## config.mk

```make
export PLATFORM = asap7
export DESIGN_NAME = alu_issue_ctrl
export DESIGN_NICKNAME = d
export VERILOG_FILES = /design/src/rtl/alu_issue_ctrl.sv
export SDC_FILE = /design/constraint.sdc
export NUM_CORES = 1
export LEC_CHECK = 0
export BUFFER_PORTS_ARGS = -buffer_cell BUFx2_ASAP7_75t_R
export CAP_MARGIN = 20
export CORE_ASPECT_RATIO = 0.6
export CORE_MARGIN = 2
export CORE_UTILIZATION = 54
export CORNER = BC
export DETAILED_ROUTE_END_ITERATION = 12
export GPL_TIMING_DRIVEN = 0
export HOLD_SLACK_MARGIN = 2.0
export PLACE_DENSITY = 0.95
export SLEW_MARGIN = 20
export SYNTH_ARGS = -nofsm -noshare
export SYNTH_HDL_FRONTEND = slang
export SYNTH_SLANG_ARGS = --single-unit
```

## constraint.sdc

```tcl
# times in ps, capacitances in fF
create_clock -name clk -period 347 [get_ports clk]
set_input_delay 34.7 -clock clk [delete_from_list [all_inputs] [get_ports clk]]
set_output_delay 34.7 -clock clk [all_outputs]
set_load 2 [all_outputs]
```

## src/rtl/alu_issue_ctrl.sv

```systemverilog
// Execute-stage issuer: decodes a MIPS instruction into an ALU request and returns a registered
// writeback/branch response. Define ALU_ISSUE_BRANCH_TARGET_EN to compute rsp_target.
module alu_issue_ctrl #(
    parameter logic [31:0] RESET_PC_OFFSET = 32'd4
) (
    input  logic        clk,
    input  logic        reset,
    input  logic        req_valid,
    output logic        req_ready,
    input  logic [31:0] req_instr,
    input  logic [31:0] req_pc,
    input  logic [31:0] req_rs_val,
    input  logic [31:0] req_rt_val,
    output logic [31:0] alu_in1,
    output logic [31:0] alu_in2,
    output logic [5:0]  alu_ctrl,
    input  logic [31:0] alu_out,
    input  logic        alu_zero,
    output logic        rsp_valid,
    input  logic        rsp_ready,
    output logic [31:0] rsp_result,
    output logic        rsp_wb_en,
    output logic [4:0]  rsp_wb_reg,
    output logic        rsp_taken,
    output logic [31:0] rsp_target,
    output logic        rsp_illegal
);

    typedef enum logic [1:0] {IDLE, EXEC, RESP} state_t;

    state_t state_q, state_d;

    logic [5:0]  op, funct;
    logic [4:0]  rs_f, rt_f, rd_f, shamt;
    logic [15:0] imm;
    logic signed [31:0] imm_sext;

    assign op       = req_instr[31:26];
    assign rs_f     = req_instr[25:21];
    assign rt_f     = req_instr[20:16];
    assign rd_f     = req_instr[15:11];
    assign shamt    = req_instr[10:6];
    assign funct    = req_instr[5:0];
    assign imm      = req_instr[15:0];
    assign imm_sext = {{16{imm[15]}}, imm};

    logic        dec_legal, dec_wb_en, dec_branch, dec_jr;
    logic [5:0]  dec_ctrl;
    logic [31:0] dec_in1, dec_in2;
    logic [4:0]  dec_wb_reg;

    always_comb begin
        dec_legal  = 1'b1;
        dec_ctrl   = 6'd0;
        dec_in1    = req_rs_val;
        dec_in2    = req_rt_val;
        dec_wb_en  = 1'b0;
        dec_wb_reg = rt_f;
        dec_branch = 1'b0;
        dec_jr     = 1'b0;
        case (op)
            6'h00: begin
                dec_ctrl   = funct;
                dec_wb_en  = 1'b1;
                dec_wb_reg = rd_f;
                case (funct)
                    6'b100000, 6'b100001, 6'b100010, 6'b100011, 6'b100100,
                    6'b100101, 6'b100110, 6'b101010, 6'b101011: ;
                    6'b000000, 6'b000010, 6'b000011: begin
                        dec_in1 = req_rt_val;
                        dec_in2 = {27'd0, shamt};
                    end
                    6'b000100, 6'b000110: begin
                        dec_in1 = req_rt_val;
                        dec_in2 = {27'd0, req_rs_val[4:0]};
                    end
                    6'b001000: begin
                        dec_wb_en = 1'b0;
                        dec_jr    = 1'b1;
                    end
                    default: dec_legal = 1'b0;
                endcase
            end
            6'h08, 6'h09, 6'h0A, 6'h0B, 6'h23, 6'h2B: begin
                case (op)
                    6'h09:   dec_ctrl = 6'b100001;
                    6'h0A:   dec_ctrl = 6'b101010;
                    6'h0B:   dec_ctrl = 6'b101011;
                    default: dec_ctrl = 6'b100000;
                endcase
                dec_in2   = $unsigned(imm_sext);
                dec_wb_en = (op != 6'h2B);
            end
            6'h0C, 6'h0D, 6'h0E: begin
                dec_ctrl  = (op == 6'h0C) ? 6'b100100 :
                            (op == 6'h0D) ? 6'b100101 : 6'b100110;
                dec_in2   = {16'd0, imm};
                dec_wb_en = 1'b1;
            end
            6'h0F: begin
                dec_ctrl  = 6'b111000;
                dec_in2   = {imm, 16'd0};
                dec_wb_en = 1'b1;
            end
            6'h04, 6'h05: begin
                dec_ctrl   = (op == 6'h04) ? 6'b110000 : 6'b110001;
                dec_branch = 1'b1;
            end
            6'h06, 6'h07: begin
                dec_ctrl   = (op == 6'h07) ? 6'b110010 : 6'b110011;
                dec_in2    = 32'd0;
                dec_branch = 1'b1;
            end
            6'h01: begin
                dec_in2    = 32'd0;
                dec_branch = 1'b1;
                if (rt_f == 5'd1)      dec_ctrl = 6'b110100;
                else if (rt_f == 5'd0) dec_ctrl = 6'b110101;
                else                   dec_legal = 1'b0;
            end
            default: dec_legal = 1'b0;
        endcase
        // $zero is never a writeback destination
        if (dec_wb_reg == 5'd0) dec_wb_en = 1'b0;
        if (!dec_legal) begin
            dec_ctrl   = 6'd0;
            dec_in1    = 32'd0;
            dec_in2    = 32'd0;
            dec_wb_en  = 1'b0;
            dec_wb_reg = 5'd0;
            dec_branch = 1'b0;
            dec_jr     = 1'b0;
        end
    end

    logic [31:0] alu_in1_q, alu_in1_d, alu_in2_q, alu_in2_d;
    logic [5:0]  alu_ctrl_q, alu_ctrl_d;
    logic        wb_en_q, wb_en_d, branch_q, branch_d, jr_q, jr_d;
    logic [4:0]  wb_reg_q, wb_reg_d;
    logic        rsp_valid_q, rsp_valid_d, rsp_wb_en_q, rsp_wb_en_d;
    logic        rsp_taken_q, rsp_taken_d, rsp_illegal_q, rsp_illegal_d;
    logic [31:0] rsp_result_q, rsp_result_d;
    logic [4:0]  rsp_wb_reg_q, rsp_wb_reg_d;

    always_comb begin
        state_d       = state_q;
        alu_in1_d     = alu_in1_q;
        alu_in2_d     = alu_in2_q;
        alu_ctrl_d    = alu_ctrl_q;
        wb_en_d       = wb_en_q;
        wb_reg_d      = wb_reg_q;
        branch_d      = branch_q;
        jr_d          = jr_q;
        rsp_valid_d   = rsp_valid_q;
        rsp_result_d  = rsp_result_q;
        rsp_wb_en_d   = rsp_wb_en_q;
        rsp_wb_reg_d  = rsp_wb_reg_q;
        rsp_taken_d   = rsp_taken_q;
        rsp_illegal_d = rsp_illegal_q;
        case (state_q)
            IDLE: begin
                if (req_valid) begin
                    if (dec_legal) begin
                        state_d    = EXEC;
                        alu_in1_d  = dec_in1;
                        alu_in2_d  = dec_in2;
                        alu_ctrl_d = dec_ctrl;
                        wb_en_d    = dec_wb_en;
                        wb_reg_d   = dec_wb_reg;
                        branch_d   = dec_branch;
                        jr_d       = dec_jr;
                    end else begin
                        // Illegal encodings skip the ALU and answer immediately
                        state_d       = RESP;
                        rsp_valid_d   = 1'b1;
                        rsp_illegal_d = 1'b1;
                    end
                end
            end
            EXEC: begin
                state_d      = RESP;
                rsp_valid_d  = 1'b1;
                rsp_result_d = alu_out;
                rsp_wb_en_d  = wb_en_q;
                rsp_wb_reg_d = wb_reg_q;
                rsp_taken_d  = branch_q ? alu_zero : jr_q;
            end
            RESP: begin
                if (rsp_ready) begin
                    state_d       = IDLE;
                    alu_in1_d     = 32'd0;
                    alu_in2_d     = 32'd0;
                    alu_ctrl_d    = 6'd0;
                    wb_en_d       = 1'b0;
                    wb_reg_d      = 5'd0;
                    branch_d      = 1'b0;
                    jr_d          = 1'b0;
                    rsp_valid_d   = 1'b0;
                    rsp_result_d  = 32'd0;
                    rsp_wb_en_d   = 1'b0;
                    rsp_wb_reg_d  = 5'd0;
                    rsp_taken_d   = 1'b0;
                    rsp_illegal_d = 1'b0;
                end
            end
            default: state_d = IDLE;
        endcase
    end

    always_ff @(posedge clk) begin
        if (reset) begin
            state_q       <= IDLE;
            alu_in1_q     <= 32'd0;
            alu_in2_q     <= 32'd0;
            alu_ctrl_q    <= 6'd0;
            wb_en_q       <= 1'b0;
            wb_reg_q      <= 5'd0;
            branch_q      <= 1'b0;
            jr_q          <= 1'b0;
            rsp_valid_q   <= 1'b0;
            rsp_result_q  <= 32'd0;
            rsp_wb_en_q   <= 1'b0;
            rsp_wb_reg_q  <= 5'd0;
            rsp_taken_q   <= 1'b0;
            rsp_illegal_q <= 1'b0;
        end else begin
            state_q       <= state_d;
            alu_in1_q     <= alu_in1_d;
            alu_in2_q     <= alu_in2_d;
            alu_ctrl_q    <= alu_ctrl_d;
            wb_en_q       <= wb_en_d;
            wb_reg_q      <= wb_reg_d;
            branch_q      <= branch_d;
            jr_q          <= jr_d;
            rsp_valid_q   <= rsp_valid_d;
            rsp_result_q  <= rsp_result_d;
            rsp_wb_en_q   <= rsp_wb_en_d;
            rsp_wb_reg_q  <= rsp_wb_reg_d;
            rsp_taken_q   <= rsp_taken_d;
            rsp_illegal_q <= rsp_illegal_d;
        end
    end

`ifdef ALU_ISSUE_BRANCH_TARGET_EN
    logic [31:0] dec_target, target_q, target_d, rsp_target_q, rsp_target_d;

    assign dec_target = dec_jr ? req_rs_val
                               : req_pc + RESET_PC_OFFSET + ($unsigned(imm_sext) << 2);

    always_comb begin
        target_d     = target_q;
        rsp_target_d = rsp_target_q;
        case (state_q)
            IDLE:    if (req_valid && dec_legal) target_d = (dec_branch || dec_jr) ? dec_target : 32'd0;
            EXEC:    rsp_target_d = target_q;
            RESP:    if (rsp_ready) begin
                         target_d     = 32'd0;
                         rsp_target_d = 32'd0;
                     end
            default: ;
        endcase
    end

    always_ff @(posedge clk) begin
        if (reset) begin
            target_q     <= 32'd0;
            rsp_target_q <= 32'd0;
        end else begin
            target_q     <= target_d;
            rsp_target_q <= rsp_target_d;
        end
    end

    assign rsp_target = rsp_target_q;
`else
    logic unused_pc;
    assign unused_pc  = ^req_pc;
    assign rsp_target = 32'd0;
`endif

    assign req_ready   = (state_q == IDLE);
    assign alu_in1     = alu_in1_q;
    assign alu_in2     = alu_in2_q;
    assign alu_ctrl    = alu_ctrl_q;
    assign rsp_valid   = rsp_valid_q;
    assign rsp_result  = rsp_result_q;
    assign rsp_wb_en   = rsp_wb_en_q;
    assign rsp_wb_reg  = rsp_wb_reg_q;
    assign rsp_taken   = rsp_taken_q;
    assign rsp_illegal = rsp_illegal_q;

endmodule

```

## asap7_excerpts/config.mk

```make
# Some lines of asap7/config.mk
# The design's config.mk overrides what is set with ?=.
export DONT_USE_CELLS          = *x1p*_ASAP7* *xp*_ASAP7*
export DONT_USE_CELLS          += SDF* ICG*
export MIN_ROUTING_LAYER       ?= M2
export MIN_CLK_ROUTING_LAYER   ?= M4
export MAX_ROUTING_LAYER       ?= M7
```

## asap7_excerpts/tech.lef

```lef
# Some lines of asap7/lef/asap7_tech_1x_201209.lef
LAYER M1
  TYPE ROUTING ;
  DIRECTION VERTICAL ;
  PITCH 0.036 ;
  WIDTH 0.018 ;
END M1
LAYER M2
  TYPE ROUTING ;
  DIRECTION HORIZONTAL ;
  WIDTH 0.018 ;
  PITCH 0.045 0.036 ;
END M2
LAYER M3
  TYPE ROUTING ;
  DIRECTION VERTICAL ;
  PITCH 0.036 ;
  WIDTH 0.018 ;
END M3
LAYER M4
  TYPE ROUTING ;
  DIRECTION HORIZONTAL ;
  PITCH 0.048 ;
  WIDTH 0.024 ;
END M4
LAYER M5
  TYPE ROUTING ;
  DIRECTION VERTICAL ;
  PITCH 0.048 ;
  WIDTH 0.024 ;
END M5
LAYER M6
  TYPE ROUTING ;
  DIRECTION HORIZONTAL ;
  PITCH 0.064 ;
  WIDTH 0.032 ;
END M6
LAYER M7
  TYPE ROUTING ;
  DIRECTION VERTICAL ;
  PITCH 0.064 ;
  WIDTH 0.032 ;
  TYPE ROUTING ;
  DIRECTION VERTICAL ;
END M7
# Some lines of asap7/lef/asap7sc7p5t_28_R_1x_220121a.lef
SITE asap7sc7p5t
  CLASS CORE ;
  SIZE 0.054 BY 0.270 ;
END asap7sc7p5t
```

## asap7_excerpts/setRC.tcl

```tcl
# Some lines of asap7/setRC.tcl
# Resistance in kohm and capacitance in fF, per um of wire. Final timing uses extracted values instead.
set_layer_rc -layer M2 -resistance 4.62311E-02 -capacitance 1.84542E-01
set_layer_rc -layer M3 -resistance 3.63251E-02 -capacitance 1.53955E-01
set_layer_rc -layer M4 -resistance 2.03083E-02 -capacitance 1.89434E-01
set_layer_rc -layer M5 -resistance 1.93005E-02 -capacitance 1.71593E-01
set_layer_rc -layer M6 -resistance 1.18619E-02 -capacitance 1.76146E-01
set_layer_rc -layer M7 -resistance 1.25311E-02 -capacitance 1.47030E-01
set_wire_rc -signal -resistance 3.23151E-02 -capacitance 1.73323E-01
set_wire_rc -clock -resistance 5.13971E-02 -capacitance 1.44549E-01
```

## asap7_excerpts/cells.lib

```liberty
/* An excerpt, not the whole library; the values are those that the flow read. Cells: for some kinds
   of gate, the type with the most instances after synthesis of run 1. Some cells of the worst setup
   path after synthesis of run 1 are included. Some of that path's arcs have their delay table, with
   only the index points near the path's slews and loads. Where several tables fit an arc's edges,
   the slowest sets its delay; tables that set no delay on this path are left out. All files have
   the units and conditions of the first. Everything else is left out. */
/* asap7/lib/NLDM/asap7sc7p5t_AO_RVT_FF_nldm_211120.lib.gz */
library (asap7sc7p5t_AO_RVT_FF_nldm_211120) {
  delay_model : table_lookup;
  capacitive_load_unit (1,ff);
  leakage_power_unit : "1pW";
  time_unit : "1ps";
  voltage_unit : "1V";
  nom_temperature : 0;
  nom_voltage : 0.77;
  operating_conditions (PVT_0P77V_0C) {
    process : 1;
    temperature : 0;
    voltage : 0.77;
  }
  lu_table_template (delay_template_7x7_x1) {
    variable_1 : input_net_transition;
    variable_2 : total_output_net_capacitance;
  }
  cell (AO211x2_ASAP7_75t_R) {
    area : 0.23328;
    pin (Y) {
      direction : output;
      function : "(A1 * A2) + (B) + (C)";
      timing () {
        related_pin : "C";
        timing_sense : positive_unate;
        timing_type : combinational;
        when : "(A1 * !A2 * !B)";
        cell_rise (delay_template_7x7_x1) {
          index_1 ("20, 40, 80");
          index_2 ("2.88, 5.76, 11.52");
          values ( \
            "22.825, 27.1514, 35.0444", \
            "27.4195, 31.8221, 39.833", \
            "33.7916, 38.3224, 46.3762" \
          );
        }
      }
    }
    pin (A1) {
      direction : input;
      capacitance : 0.99904;
    }
    pin (A2) {
      direction : input;
      capacitance : 0.946684;
    }
    pin (B) {
      direction : input;
      capacitance : 0.903784;
    }
    pin (C) {
      direction : input;
      capacitance : 0.944065;
    }
  }
  cell (AO21x1_ASAP7_75t_R) {
    area : 0.08748;
    leakage_power () {
      value : 82.0151;
    }
    pin (Y) {
      direction : output;
      function : "(A1 * A2) + (B)";
    }
    pin (A1) {
      direction : input;
      capacitance : 0.620008;
    }
    pin (A2) {
      direction : input;
      capacitance : 0.634173;
    }
    pin (B) {
      direction : input;
      capacitance : 0.634463;
    }
  }
  cell (AO32x1_ASAP7_75t_R) {
    area : 0.11664;
    pin (Y) {
      direction : output;
      function : "(A1 * A2 * A3) + (B1 * B2)";
      timing () {
        related_pin : "A1";
        timing_sense : positive_unate;
        timing_type : combinational;
        when : "(A2 * A3 * !B1 * !B2)";
        cell_rise (delay_template_7x7_x1) {
          index_1 ("10, 20");
          index_2 ("0.72, 1.44");
          values ( \
            "17.8149, 20.3521", \
            "20.5428, 23.0684" \
          );
        }
      }
    }
    pin (A1) {
      direction : input;
      capacitance : 0.555933;
    }
    pin (A2) {
      direction : input;
      capacitance : 0.469737;
    }
    pin (A3) {
      direction : input;
      capacitance : 0.517448;
    }
    pin (B1) {
      direction : input;
      capacitance : 0.485909;
    }
    pin (B2) {
      direction : input;
      capacitance : 0.443089;
    }
  }
}
/* asap7/lib/NLDM/asap7sc7p5t_INVBUF_RVT_FF_nldm_220122.lib.gz */
library (asap7sc7p5t_INVBUF_RVT_FF_nldm_211120) {
  lu_table_template (delay_template_7x7_x1) {
    variable_1 : input_net_transition;
    variable_2 : total_output_net_capacitance;
  }
  cell (BUFx2_ASAP7_75t_R) {
    area : 0.0729;
    leakage_power () {
      value : 86.9786;
    }
    pin (Y) {
      direction : output;
      function : "A";
      timing () {
        related_pin : "A";
        timing_sense : positive_unate;
        timing_type : combinational;
        cell_rise (delay_template_7x7_x1) {
          index_1 ("20, 40, 80");
          index_2 ("2.88, 5.76, 11.52");
          values ( \
            "19.4002, 23.4934, 31.2509", \
            "23.184, 27.2907, 35.1222", \
            "28.1015, 32.3042, 40.0777" \
          );
        }
      }
    }
    pin (A) {
      direction : input;
      capacitance : 0.577042;
    }
  }
  cell (BUFx3_ASAP7_75t_R) {
    area : 0.08748;
    pin (Y) {
      direction : output;
      function : "A";
      timing () {
        related_pin : "A";
        timing_sense : positive_unate;
        timing_type : combinational;
        cell_fall (delay_template_7x7_x1) {
          index_1 ("5, 10");
          index_2 ("2.88, 5.76, 11.52");
          values ( \
            "13.7857, 16.5021, 21.2998", \
            "15.4008, 18.1104, 22.91" \
          );
        }
      }
    }
    pin (A) {
      direction : input;
      capacitance : 0.693513;
    }
  }
  cell (INVx1_ASAP7_75t_R) {
    area : 0.04374;
    leakage_power () {
      value : 32.6162;
    }
    pin (Y) {
      direction : output;
      function : "!A";
    }
    pin (A) {
      direction : input;
      capacitance : 0.683716;
    }
  }
}
/* asap7/lib/NLDM/asap7sc7p5t_SIMPLE_RVT_FF_nldm_211120.lib.gz */
library (asap7sc7p5t_SIMPLE_RVT_FF_nldm_250407) {
  lu_table_template (delay_template_7x7) {
    variable_1 : input_net_transition;
    variable_2 : total_output_net_capacitance;
  }
  cell (NAND3x1_ASAP7_75t_R) {
    area : 0.16038;
    pin (Y) {
      direction : output;
      function : "(!A) + (!B) + (!C)";
      timing () {
        related_pin : "A";
        timing_sense : negative_unate;
        timing_type : combinational;
        cell_rise (delay_template_7x7) {
          index_1 ("10, 20");
          index_2 ("1.44, 2.88, 5.76");
          values ( \
            "10.8343, 14.9172, 22.7867", \
            "13.8669, 18.2093, 26.0992" \
          );
        }
      }
    }
    pin (A) {
      direction : input;
      capacitance : 1.42068;
    }
    pin (B) {
      direction : input;
      capacitance : 1.38196;
    }
    pin (C) {
      direction : input;
      capacitance : 1.33341;
    }
  }
  cell (OR5x1_ASAP7_75t_R) {
    area : 0.11664;
    pin (Y) {
      direction : output;
      function : "(A) + (B) + (C) + (D) + (E)";
      timing () {
        related_pin : "D";
        timing_sense : positive_unate;
        timing_type : combinational;
        cell_fall (delay_template_7x7) {
          index_1 ("10, 20, 40");
          index_2 ("1.44, 2.88");
          values ( \
            "35.1254, 40.2692", \
            "36.7786, 41.9195", \
            "39.5975, 44.7668" \
          );
        }
      }
    }
    pin (A) {
      direction : input;
      capacitance : 0.56734;
    }
    pin (B) {
      direction : input;
      capacitance : 0.522478;
    }
    pin (C) {
      direction : input;
      capacitance : 0.520474;
    }
    pin (D) {
      direction : input;
      capacitance : 0.52088;
    }
    pin (E) {
      direction : input;
      capacitance : 0.561649;
    }
  }
}
/* asap7/lib/NLDM/asap7sc7p5t_SEQ_RVT_FF_nldm_220123.lib */
library (asap7sc7p5t_SEQ_RVT_FF_nldm_220123) {
  cell (DFFHQNx1_ASAP7_75t_R) {
    area : 0.2916;
    leakage_power () {
      value : 150.698;
    }
    pin (QN) {
      direction : output;
      function : "IQN";
    }
    pin (CLK) {
      direction : input;
      capacitance : 0.52201;
    }
    pin (D) {
      direction : input;
      capacitance : 0.62135;
    }
    ff (IQN,IQNN) {
      clocked_on : "CLK";
      next_state : "!D";
    }
  }
}
```

Cells and area after synthesis of run 1, for the excerpt's cell types
- instances and area (cell ; count ; total area (um^2)):
    INVx1 ; 136 ; 5.949
    DFFHQNx1 ; 121 ; 35.284
    BUFx2 ; 97 ; 7.071
    AO21x1 ; 79 ; 6.911
    AO32x1 ; 59 ; 6.882
    OR5x1 ; 4 ; 0.467
    BUFx3 ; 3 ; 0.262
    NAND3x1 ; 2 ; 0.321
    AO211x2 ; 1 ; 0.233
    other types (22) ; 301 ; 31.668
    all cells ; 803 ; 95.047

Slew, load and delay along the worst setup path after synthesis of run 1
No wires, ideal clock.
- kind: in2reg
- arrival at the input port: 34.7 ps
- arcs (cell ; pins ; edge in and out ; input transition (ps) ; fanout ; load capacitance (fF) ; arc delay (ps)):
    BUFx3 ; A -> Y ; fall -> fall ; 0.0 ; 9 ; 5.31 ; 14.5
    OR5x1 ; D -> Y ; fall -> fall ; 12.0 ; 2 ; 1.60 ; 36.0
    OR5x1 ; D -> Y ; fall -> fall ; 16.1 ; 2 ; 2.10 ; 38.5
    NAND3x1 ; A -> Y ; fall -> rise ; 18.7 ; 3 ; 2.62 ; 17.0
    AO211x2 ; C -> Y ; rise -> rise ; 27.1 ; 7 ; 5.07 ; 27.8
    BUFx2 ; A -> Y ; rise -> rise ; 20.0 ; 10 ; 6.06 ; 23.9
    BUFx2 ; A -> Y ; rise -> rise ; 21.0 ; 10 ; 5.51 ; 23.3
    AO32x1 ; A1 -> Y ; rise -> rise ; 19.5 ; 1 ; 0.62 ; 20.1
- arrival time: 235.8 ps
- required time: 331.6 ps
- slack: 95.8 ps

==> results.tsv, run 1 <==
metric	value	unit
finalCritPeriodShare	68.5	%
endpoint_kind	flop	
rows	37	
grt_use_total	12.1	%
place_area	115	sq um
cts_sinks	121	
register_area	35.3	sq um
finalSetupTns	0	ps
start_util	55.8	%
drive_gt1_share	45.7	%
seq_power_share	36.7	%
final_cell_area	124	sq um
core_area	170	sq um
crit_path_max_fanout	10	
synth-seq-cells	121	
preCtsSetupSlack	58.1	ps
synth_area_leaders	DFFHQNx1, BUFx2, AO21x1	
nNetsFinal	1287	
die_h	14.3	microns
path_cells	BUFx2, INVx1, AND3x1, OR2x2, BUFx2, BUFx2, NOR2x1, AO21x1, AND2x2	
status	complete, no violations	
cts_tree	done	
die_width	21.1	microns
hpwl	2510	microns
port_buffers	232	
fin_skew	3.63	ps
maxCapViolations	0	
root_buffer	BUFx4	
grt_pass1_vias	8203	
comb_power_share	19.2	%
finalHoldViolCount	0	
post-place-cells	1140	
routed_wl	3150	microns
slew_headroom	75.8	%
crit_path_frequent_cell	BUFx2	
clkTransAtPathRegs	12	ps
p_leak	78.8	nW
worstMarginPinSlew	77.5	ps
globalRouteOverflowTotal	0	
cellPowerDensity	12600	nW/um^2
finalSetupViolCount	0	
antenna_left	0	
synth_warnings	1	
p_sw	0.431	mW
stdcell_count	1209	
multi_input_area	46.1	sq um
async_flop_share	0	%
rsz0062_at_grt	no	
routed_via_density	7.54	
synth_ff_type	DFFHQNx1	
maxSlewViolCount	0	
yosys.area.top_type_share	37.1	%
hold_class	in -> reg	
post-route-drc-count	0	
drt_iter0_markers	311	
netlist_instances	803	
intPower	1.14	mW
fmax	4210	MHz
syn2layout_area_growth	30.6	%
seq_area_frac_synth	37.1	%
fillers	854	
start_kind	flop	
yosys-top-cells-count	INVx1, DFFHQNx1, BUFx2	
synth_cell_types	31	
ctsLongestPathBuffers	2	
yosysMostFrequentCell	INVx1	
required	403	ps
synth_top_area_cell	DFFHQNx1	
peakVddDrop	5.78	mV
crit_arrival	294	ps
firstDrtPassIters	4	
ctsResizeCount	0	
syn_avg_cell_area	0.118	sq um
h-tree-depth	4	
critPathSlowestCell	BUFx2	
p_sw_share	27.5	%
diodes	0	
wire_per_inst	2.60	microns
cts_buffers	17	
worst_slack	109	ps
die_area	302	sq um
slowest_delay	36	ps
via_count	9118	
clock_latency	62	ps
syn_area	95.0	sq um
grt_pass1_wl	4610	microns
grt_max_degree	17	
gp_congestion	0.597	
p_clk_share	44.1	%
fin_util	72.8	%
critPathKind	reg -> reg	
layout_min_cycle_time	238	ps
io_pins	309	
-- per-layer routing --
metal	track usage, %	vias to the layer above	wire [microns]
M7	0	-	0
M6	0	0	0
M5	5.86	0	255
M4	7.18	243	610
M3	21.3	1055	1310
M2	25.6	4470	975
M1	-	3350	-
-- per-stage QoR --
| step | hold slack [ps] | power (mW) |
|---|---|---|
| 3_3_place_gp | 35.1 | 0.874 |
| 2_1_floorplan | 29.4 | 0.789 |
| 5_1_grt | 2.01 | 1.60 |
| 6_report | 2.93 | 1.57 |
| 4_1_cts | 2.04 | 1.56 |
| 3_5_place_dp | 35.1 | 0.877 |
-- final cells by class --
cell class,count,area share [%]
tie,32,1.13
buffer,102,6.14
clock buffer,23,4.15
inverter,136,4.79
multi-input combinational,443,37.2
timing repair buffer,269,15.8
sequential,121,28.4
clock inverter,9,0.681
tap,74,1.74
-- power groups by stage --
stage	Combinational, mW	Clock, mW	Sequential (mW)
6_report	0.300	0.692	0.576
5_1_grt	0.311	0.709	0.576
4_1_cts	0.295	0.692	0.576
3_5_place_dp	0.285	0	0.592
3_3_place_gp	0.283	0	0.591
2_1_floorplan	0.198	0	0.591
-- critical path, delay by kind of cell (launching register included) --
| kind | cells | cell delay [ps] |
|---|---|---|
| DFF | 1 | 34 |
| buffers and inverters | 4 | 99 |
| and+or+nand+nor | 4 | 77 |
| AOI/OAI and AO/OA | 1 | 18 |
-- cell usage in the layout (no fill, tap or decap), drive strengths merged, types with 4 or more instances in the layout --
cell type  Yosys  routed
NOR2          33      33
NAND2         27      27
AND3          23      23
AO221         15      15
AND2          70      70
AO222          5       5
BUF          102     394
OR5            4       4
AO22          19      19
OR3            5       5
DFFHQN       121     121
OR2            4       4
TIELO          1      32
AO32          59      59
AND4          20      20
OAI22         27      27
AO21          79      79
INV          136     145
OR4            4       4
OA211          4       4
OA21          29      29
-- worst paths after layout --
check                      start             end  slack, ps  cells past startpoint
setup reg to reg      state_q[1]  rsp_result[27]        109                      9
hold reg to reg             jr_q            jr_q         36                      1
setup / recovery      state_q[1]  rsp_result[27]        109                      9
hold / removal    req_rs_val[30]     alu_in1[30]          3                      3
-- logic make-up after synthesis --
logic type / Yosys count / share of synthesized area (%)
flops: 121 / 37.1
buf+inv: 238 / 14.3
compound gates: 246 / 29.5
other cells: 1 / 0.0460
simple gates: 197 / 19.1
-- repair_timing --
action | in CTS | in global routing
setup buffers | 0 | 0
hold buffers | 34 | 3
endpoints found under the hold margin | 33 | 3
Note: power is estimated with default switching activity, not from simulation.
==> inputs of run 2 (changes only) <==
--- a/config.mk
+++ b/config.mk
@@ -5,16 +5,17 @@
 export SDC_FILE = /design/constraint.sdc
 export NUM_CORES = 1
 export LEC_CHECK = 0
+export ABC_AREA = 1
 export BUFFER_PORTS_ARGS = -buffer_cell BUFx2_ASAP7_75t_R
 export CAP_MARGIN = 20
 export CORE_ASPECT_RATIO = 0.6
 export CORE_MARGIN = 2
-export CORE_UTILIZATION = 54
+export CORE_UTILIZATION = 47
 export CORNER = BC
 export DETAILED_ROUTE_END_ITERATION = 12
 export GPL_TIMING_DRIVEN = 0
 export HOLD_SLACK_MARGIN = 2.0
-export PLACE_DENSITY = 0.95
+export PLACE_DENSITY = 0.86
 export SLEW_MARGIN = 20
 export SYNTH_ARGS = -nofsm -noshare
 export SYNTH_HDL_FRONTEND = slang
==> constraint.sdc (replaced) <==
# times in ps, capacitances in fF
create_clock -name clk -period 207 [get_ports clk]
set_input_delay 20.7 -clock clk [delete_from_list [all_inputs] [get_ports clk]]
set_output_delay 20.7 -clock clk [all_outputs]
set_load 2 [all_outputs]
==> run 2 against run 1 <==
Net effect:
- the run now ends with setup timing unresolved
- first-iteration DRC count shrank 23%
- synthesized cell count grew 24%
- worst setup slack lost 110 ps
- critical endpoint is now alu_in1[17]
==> results.tsv, run 2 <==
metric	value	unit	change
globalRouteOverflowTotal	0		unchanged
ctsLongestPathBuffers	2		unchanged
wl_m3	1630	microns	was 1310 microns
hold_class	in -> reg		unchanged
rows	43		was 37
maxSlewViolCount	0		unchanged
yosys-top-cells-count	NAND2x1, INVx1, DFFHQNx1		was INVx1, DFFHQNx1, BUFx2
cts_tree	done		unchanged
fillers	990		was 854
die_h	15.9	microns	was 14.3 microns
gp_congestion	0.595		was 0.597
status	complete, but fails checks		was complete, no violations
io_pins	309		unchanged
die_width	23.9	microns	was 21.1 microns
required	260	ps	was 403 ps
finalHoldViolCount	0		unchanged
cts_buffers	17		unchanged
synth-seq-cells	121		unchanged
via_count	10921		was 9118
finalCritPeriodShare	102	%	was 68.5%
endpoint_kind	flop		unchanged
routed_via_density	6.62		was 7.54
wire_per_inst	2.28	microns	was 2.60 microns
synth_cell_types	28		was 31
synth_area_leaders	DFFHQNx1, NAND2x1, AOI21x1		was DFFHQNx1, BUFx2, AO21x1
syn_avg_cell_area	0.112	sq um	was 0.118 sq um
nNetsFinal	1716		was 1287
routedLengthm2	1240	microns	was 975 microns
maxCapViolations	0		unchanged
grt_use_total	11.5	%	was 12.1%
top_layer_used	M6		was M5
yosysMostFrequentCell	NAND2x1		was INVx1
worstMarginPinSlew	75.2	ps	was 77.5 ps
fin_skew	3.84	ps	was 3.63 ps
grt_pass1_wl	5460	microns	was 4610 microns
dr_wl_m4	583	microns	was 610 microns
crit_arrival	264	ps	was 294 ps
critPathKind	reg -> reg		unchanged
clkTransAtPathRegs	12	ps	about the same
port_buffers	236		was 232
p_leak	110	nW	was 78.8 nW
violations	setup timing		
crit_path_max_fanout	6		was 10
start_kind	flop		unchanged
synth_top_area_cell	DFFHQNx1		unchanged
post-route-drc-count	0		unchanged
start_util	48.6	%	was 55.8%
drt_iter0_markers	239		was 311
slew_headroom	76.5	%	was 75.8%
drive_gt1_share	48.5	%	was 45.7%
worst_slack	-3.71	ps	was 109 ps
yosys.area.top_type_share	31.6	%	was 37.1%
die_area	381	sq um	was 302 sq um
stdcell_count	1650		was 1209
root_buffer	BUFx4		unchanged
final_cell_area	164	sq um	was 124 sq um
rsz0062_at_grt	yes		was no
layout_min_cycle_time	211	ps	was 238 ps
routed_wl	3760	microns	was 3150 microns
seq_area_frac_synth	31.6	%	was 37.1%
post-place-cells	1351		was 1140
place_area	133	sq um	was 115 sq um
async_flop_share	0	%	unchanged
peakVddDrop	10.5	mV	was 5.78 mV
finalSetupViolCount	32		was 0
h-tree-depth	4		unchanged
firstDrtPassIters	4		unchanged
grt_pass1_vias	10023		was 8203
synth_warnings	1		unchanged
fin_util	71.2	%	was 72.8%
grt_max_degree	17		unchanged
cts_sinks	121		unchanged
core_area	230	sq um	was 170 sq um
netlist_instances	998		was 803
clock_latency	63	ps	was 62 ps
antenna_left	0		unchanged
diodes	0		unchanged
synth_ff_type	DFFHQNx1		unchanged
fmax	4750	MHz	was 4210 MHz
syn2layout_area_growth	46.6	%	was 30.6%
hpwl	2700	microns	was 2510 microns
final_cell_mix	BUFx2, INVx1, NAND2x1		was BUFx2, INVx1, DFFHQNx1
fin_total_pwr	3.09	mW	was 1.57 mW
syn_area	112	sq um	was 95.0 sq um
final_common_cell	BUFx2		unchanged
preCtsSetupSlack	-33.1	ps	was 58.1 ps
cellPowerDensity	18900	nW/um^2	was 12600 nW/um^2
## run 2: cell types whose count changed after synthesis, sizes merged, moves of 38 or more
cell,delta
NAND2,+163
AOI21,+110
OAI21,+75
AO21,-56
INV,+38
## run 2: timing repair
item                       in CTS  in global routing
gates resized for setup        47                 33
hold buffers                  238                  0
setup buffers                  12                 14
pin swaps                       5                 12
hold endpoints to repair      109                  0
setup endpoints to repair      85                 88
cloned                          5                  2
## run 2: kinds of logic after synthesis
logic type,synth area share [%]
AND/OR/NAND/NOR,28.0
other,0.0391
flip-flops,31.6
buffers and inverters,13.6
AO/OA/AOI/OAI,26.7
## run 2: per-layer routing
metal | GRT usage, % | vias up
M7 | 0 | -
M6 | 0 | 0
M5 | 5.20 | 2
M4 | 6.20 | 231
M3 | 20.9 | 910
M2 | 24.4 | 5585
M1 | - | 4193
## run 2: final timing paths
| path | endpoint | slack [ps] | from | depth (start not counted) |
|---|---|---|---|---|
| setup reg to reg | alu_in1[17] | -4 | state_q[0] | 10 |
| hold / removal | wb_en_q | 4 | req_instr[19] | 7 |
| setup / recovery | alu_in1[17] | -4 | state_q[0] | 10 |
| hold reg to reg | rsp_illegal | 45 | rsp_illegal | 3 |
## run 2: cell type report
type	instances	area [sq um]	share of cell area [%]
Clock inverter	7	0.933	0.569
Buffer	93	8.11	4.95
Multi-Input combinational cell	606	63.7	38.9
Sequential cell	121	35.3	21.5
Tie cell	32	1.40	0.854
Inverter	174	7.83	4.78
Timing Repair Buffer	506	38.5	23.5
Tap cell	86	2.51	1.53
Clock buffer	25	5.57	3.40
## run 2: worst max-delay path: stages, from the launching register on
cell and delay (ps):
DFFHQNx2 54, AND3x4 30, NOR2x2 10, NAND2x2 8
INVx2 9, OAI21x1 15, BUFx6f 19, BUFx12f 15
BUFx4f 15, AND2x2 15, NOR2x1 8
## run 2: metrics by stage
step           hold slack [ps]  TNS (ps)
6_report                  4.41     -43.5
5_1_grt                   2.81      -291
4_1_cts                   2.19     -47.6
3_5_place_dp              44.6     -2527
3_3_place_gp              43.1     -2303
2_1_floorplan             35.1   -0.0977
## run 2: report_power, final
group	internal (mW)	total, mW	switching [mW]
sequential	0.954	0.974	0.0192
combinational	0.416	0.899	0.484
clock	0.790	1.22	0.430
==> inputs of run 3 (changes only) <==
--- a/config.mk
+++ b/config.mk
@@ -16,6 +16,7 @@
 export GPL_TIMING_DRIVEN = 0
 export HOLD_SLACK_MARGIN = 2.0
 export PLACE_DENSITY = 0.86
+export SETUP_SLACK_MARGIN = 50.0
 export SLEW_MARGIN = 20
 export SYNTH_ARGS = -nofsm -noshare
 export SYNTH_HDL_FRONTEND = slang
==> run 3 against run 2 <==
Net effect:
- the run still ends with setup timing unresolved
- register-to-register slack lost 9 ps
- sequential share of layout area shrank 0.41 points
- routed wire length grew 4.3%
- sequential cell count is the same
- worst hold slack lost 0.11 ps
- die area is the same
- sequential power is essentially flat
- via count grew 2.3%
- critical path type unchanged
==> results.tsv, run 3 (synthesis results as in run 2) <==
metric	value	unit	change
grt_use_total	11.9	%	was 11.5%
crit_path_max_fanout	6		unchanged
final_cell_area	167	sq um	was 164 sq um
grt.busiest_layer	M2		unchanged
critPathKind	reg -> reg		unchanged
peakVddDrop	9.83	mV	was 10.5 mV
fin_hold_ws	4.30	ps	was 4.41 ps
globalRouteOverflowTotal	0		unchanged
rsz0062_at_grt	yes		unchanged
slowest_delay	55	ps	was 54 ps
fin_skew	3.03	ps	was 3.84 ps
cts_sinks	121		unchanged
endpoint_kind	flop		unchanged
hold_class	in -> reg		unchanged
die_width	23.9	microns	unchanged
routed_via_density	6.81		was 6.62
worst-r2r-setup-slack	-13	ps	was -4 ps
start_kind	flop		unchanged
use_m2	25.0	%	was 24.4%
finalHoldViolCount	0		unchanged
intPower	2.17	mW	was 2.16 mW
drive_gt1_share	50.5	%	was 48.5%
io_pins	309		unchanged
antenna_left	0		unchanged
cts_tree	done		unchanged
wire_per_inst	2.39	microns	was 2.28 microns
finalSetupViolCount	64		was 32
maxCapViolations	0		unchanged
slew_headroom	77.2	%	was 76.5%
start_util	48.6	%	unchanged
path_cells	INVx3, AND3x4, NOR2x2, NAND2x2, INVx2, OAI21x1, BUFx6f, BUFx3, INVx4, BUFx6f, NAND2x1, AOI21x1		was AND3x4, NOR2x2, NAND2x2, INVx2, OAI21x1, BUFx6f, BUFx12f, BUFx4f, AND2x2, NOR2x1
critPathSlowestCell	DFFHQNx2		unchanged
firstDrtPassIters	4		unchanged
port_buffers	236		unchanged
routed_wl	3930	microns	was 3760 microns
fillers	973		was 990
crit_arrival	269	ps	was 264 ps
post-route-drc-count	0		unchanged
p_leak	116	nW	was 110 nW
via_count	11176		was 10921
root_buffer	BUFx4		unchanged
violations	setup timing		unchanged
final_common_cell	BUFx2		unchanged
grt_pass1_wl	5600	microns	was 5460 microns
worst_slack	-12.7	ps	was -3.71 ps
p_clk_share	37.8	%	was 39.4%
ctsLongestPathBuffers	2		unchanged
final_cell_mix	BUFx2, INVx1, NAND2x1		unchanged
grt_pass1_vias	10150		was 10023
die_area	381	sq um	unchanged
core_area	230	sq um	unchanged
drt_iter0_markers	178		was 239
grtUsagem4	6.87	%	was 6.20%
clkTransAtPathRegs	13	ps	was 12 ps
finalCritPeriodShare	106	%	was 102%
syn2layout_area_growth	49.5	%	was 46.6%
m3_usage	21.3	%	was 20.9%
nNetsFinal	1707		was 1716
comb_power_share	31.0	%	was 29.1%
diodes	0		unchanged
rows	43		unchanged
p_sw_share	30.8	%	was 30.2%
cellPowerDensity	18700	nW/um^2	was 18900 nW/um^2
h-tree-depth	4		unchanged
fmax	4550	MHz	was 4750 MHz
crit_path_frequent_cell	BUFx6f		
status	complete, but fails checks		unchanged
die_h	15.9	microns	unchanged
cts_buffers	17		unchanged
gp_congestion	0.591		was 0.595
worstMarginPinSlew	73.0	ps	was 75.2 ps
maxSlewViolCount	0		unchanged
grt_max_degree	17		unchanged
place_area	134	sq um	was 133 sq um
layout_min_cycle_time	220	ps	was 211 ps
required	256	ps	was 260 ps
clock_latency	62	ps	was 63 ps
seq_power_share	31.2	%	was 31.5%
p_sw	0.963	mW	was 0.933 mW
hpwl	2720	microns	was 2700 microns
[run 3: stage by stage]
stage	instances	utilization [%]	TNS (ps)	total power, mW	setup slack, ps
2_1_floorplan	1029	-	0	1.48	0.0646
3_3_place_gp	1351	58.0	-2240	1.65	-29.9
3_5_place_dp	1351	58.0	-2413	1.66	-32.7
4_1_cts	1617	69.9	0	3.01	1.43
5_1_grt	1640	72.6	-575	3.20	-13.6
6_report	1640	72.6	-294	3.13	-12.7
[run 3: repair_timing]
item / in CTS / in global routing
setup endpoints to repair: 120 / 129
endpoints found under the hold margin: 109 / 1
hold buffers: 215 / 1
pin swaps: 5 / 16
gates cloned: 7 / 4
resized for setup: 65 / 86
setup buffers: 13 / 18
[run 3: worst paths after layout]
kind,end,startpoint,depth (start not counted)
worst min register to register,rsp_valid,rsp_valid,3
worst max-delay path,alu_ctrl[4],state_q[1],12
worst min-delay path,wb_en_q,req_instr[19],7
worst max register to register,alu_ctrl[4],state_q[1],12
[run 3: power groups by stage]
stage / Sequential (mW) / Clock [mW] / Combinational (mW)
2_1_floorplan: 0.998 / 0 / 0.487
3_3_place_gp: 0.999 / 0 / 0.655
3_5_place_dp: 0.999 / 0 / 0.660
4_1_cts: 0.975 / 1.18 / 0.848
5_1_grt: 0.977 / 1.22 / 1.00
6_report: 0.976 / 1.18 / 0.969
[run 3: cell type report]
| cell class | count | area (sq um) | area share (%) |
|---|---|---|---|
| Buffer | 96 | 9.08 | 5.43 |
| Clock buffer | 23 | 5.26 | 3.15 |
| Clock inverter | 8 | 1.20 | 0.715 |
| Inverter | 174 | 7.96 | 4.76 |
| Multi-Input combinational cell | 606 | 65.8 | 39.4 |
| Sequential cell | 121 | 35.3 | 21.1 |
| Tap cell | 86 | 2.51 | 1.50 |
| Tie cell | 32 | 1.40 | 0.837 |
| Timing Repair Buffer | 494 | 38.6 | 23.1 |
[run 3: metal layers]
metal	vias up	routed length, microns
M1	4174	-
M2	5755	1240
M3	1007	1690
M4	238	669
M5	2	324
M6	0	0
M7	-	0
[run 3: worst max-delay path: cells and delay by family, from the launching register on]
| kind | cells | cell delay [ps] |
|---|---|---|
| AND/OR/NAND/NOR | 4 | 48 |
| AO/OA/AOI/OAI | 2 | 24 |
| flip-flops | 1 | 55 |
| buffers and inverters | 6 | 72 |
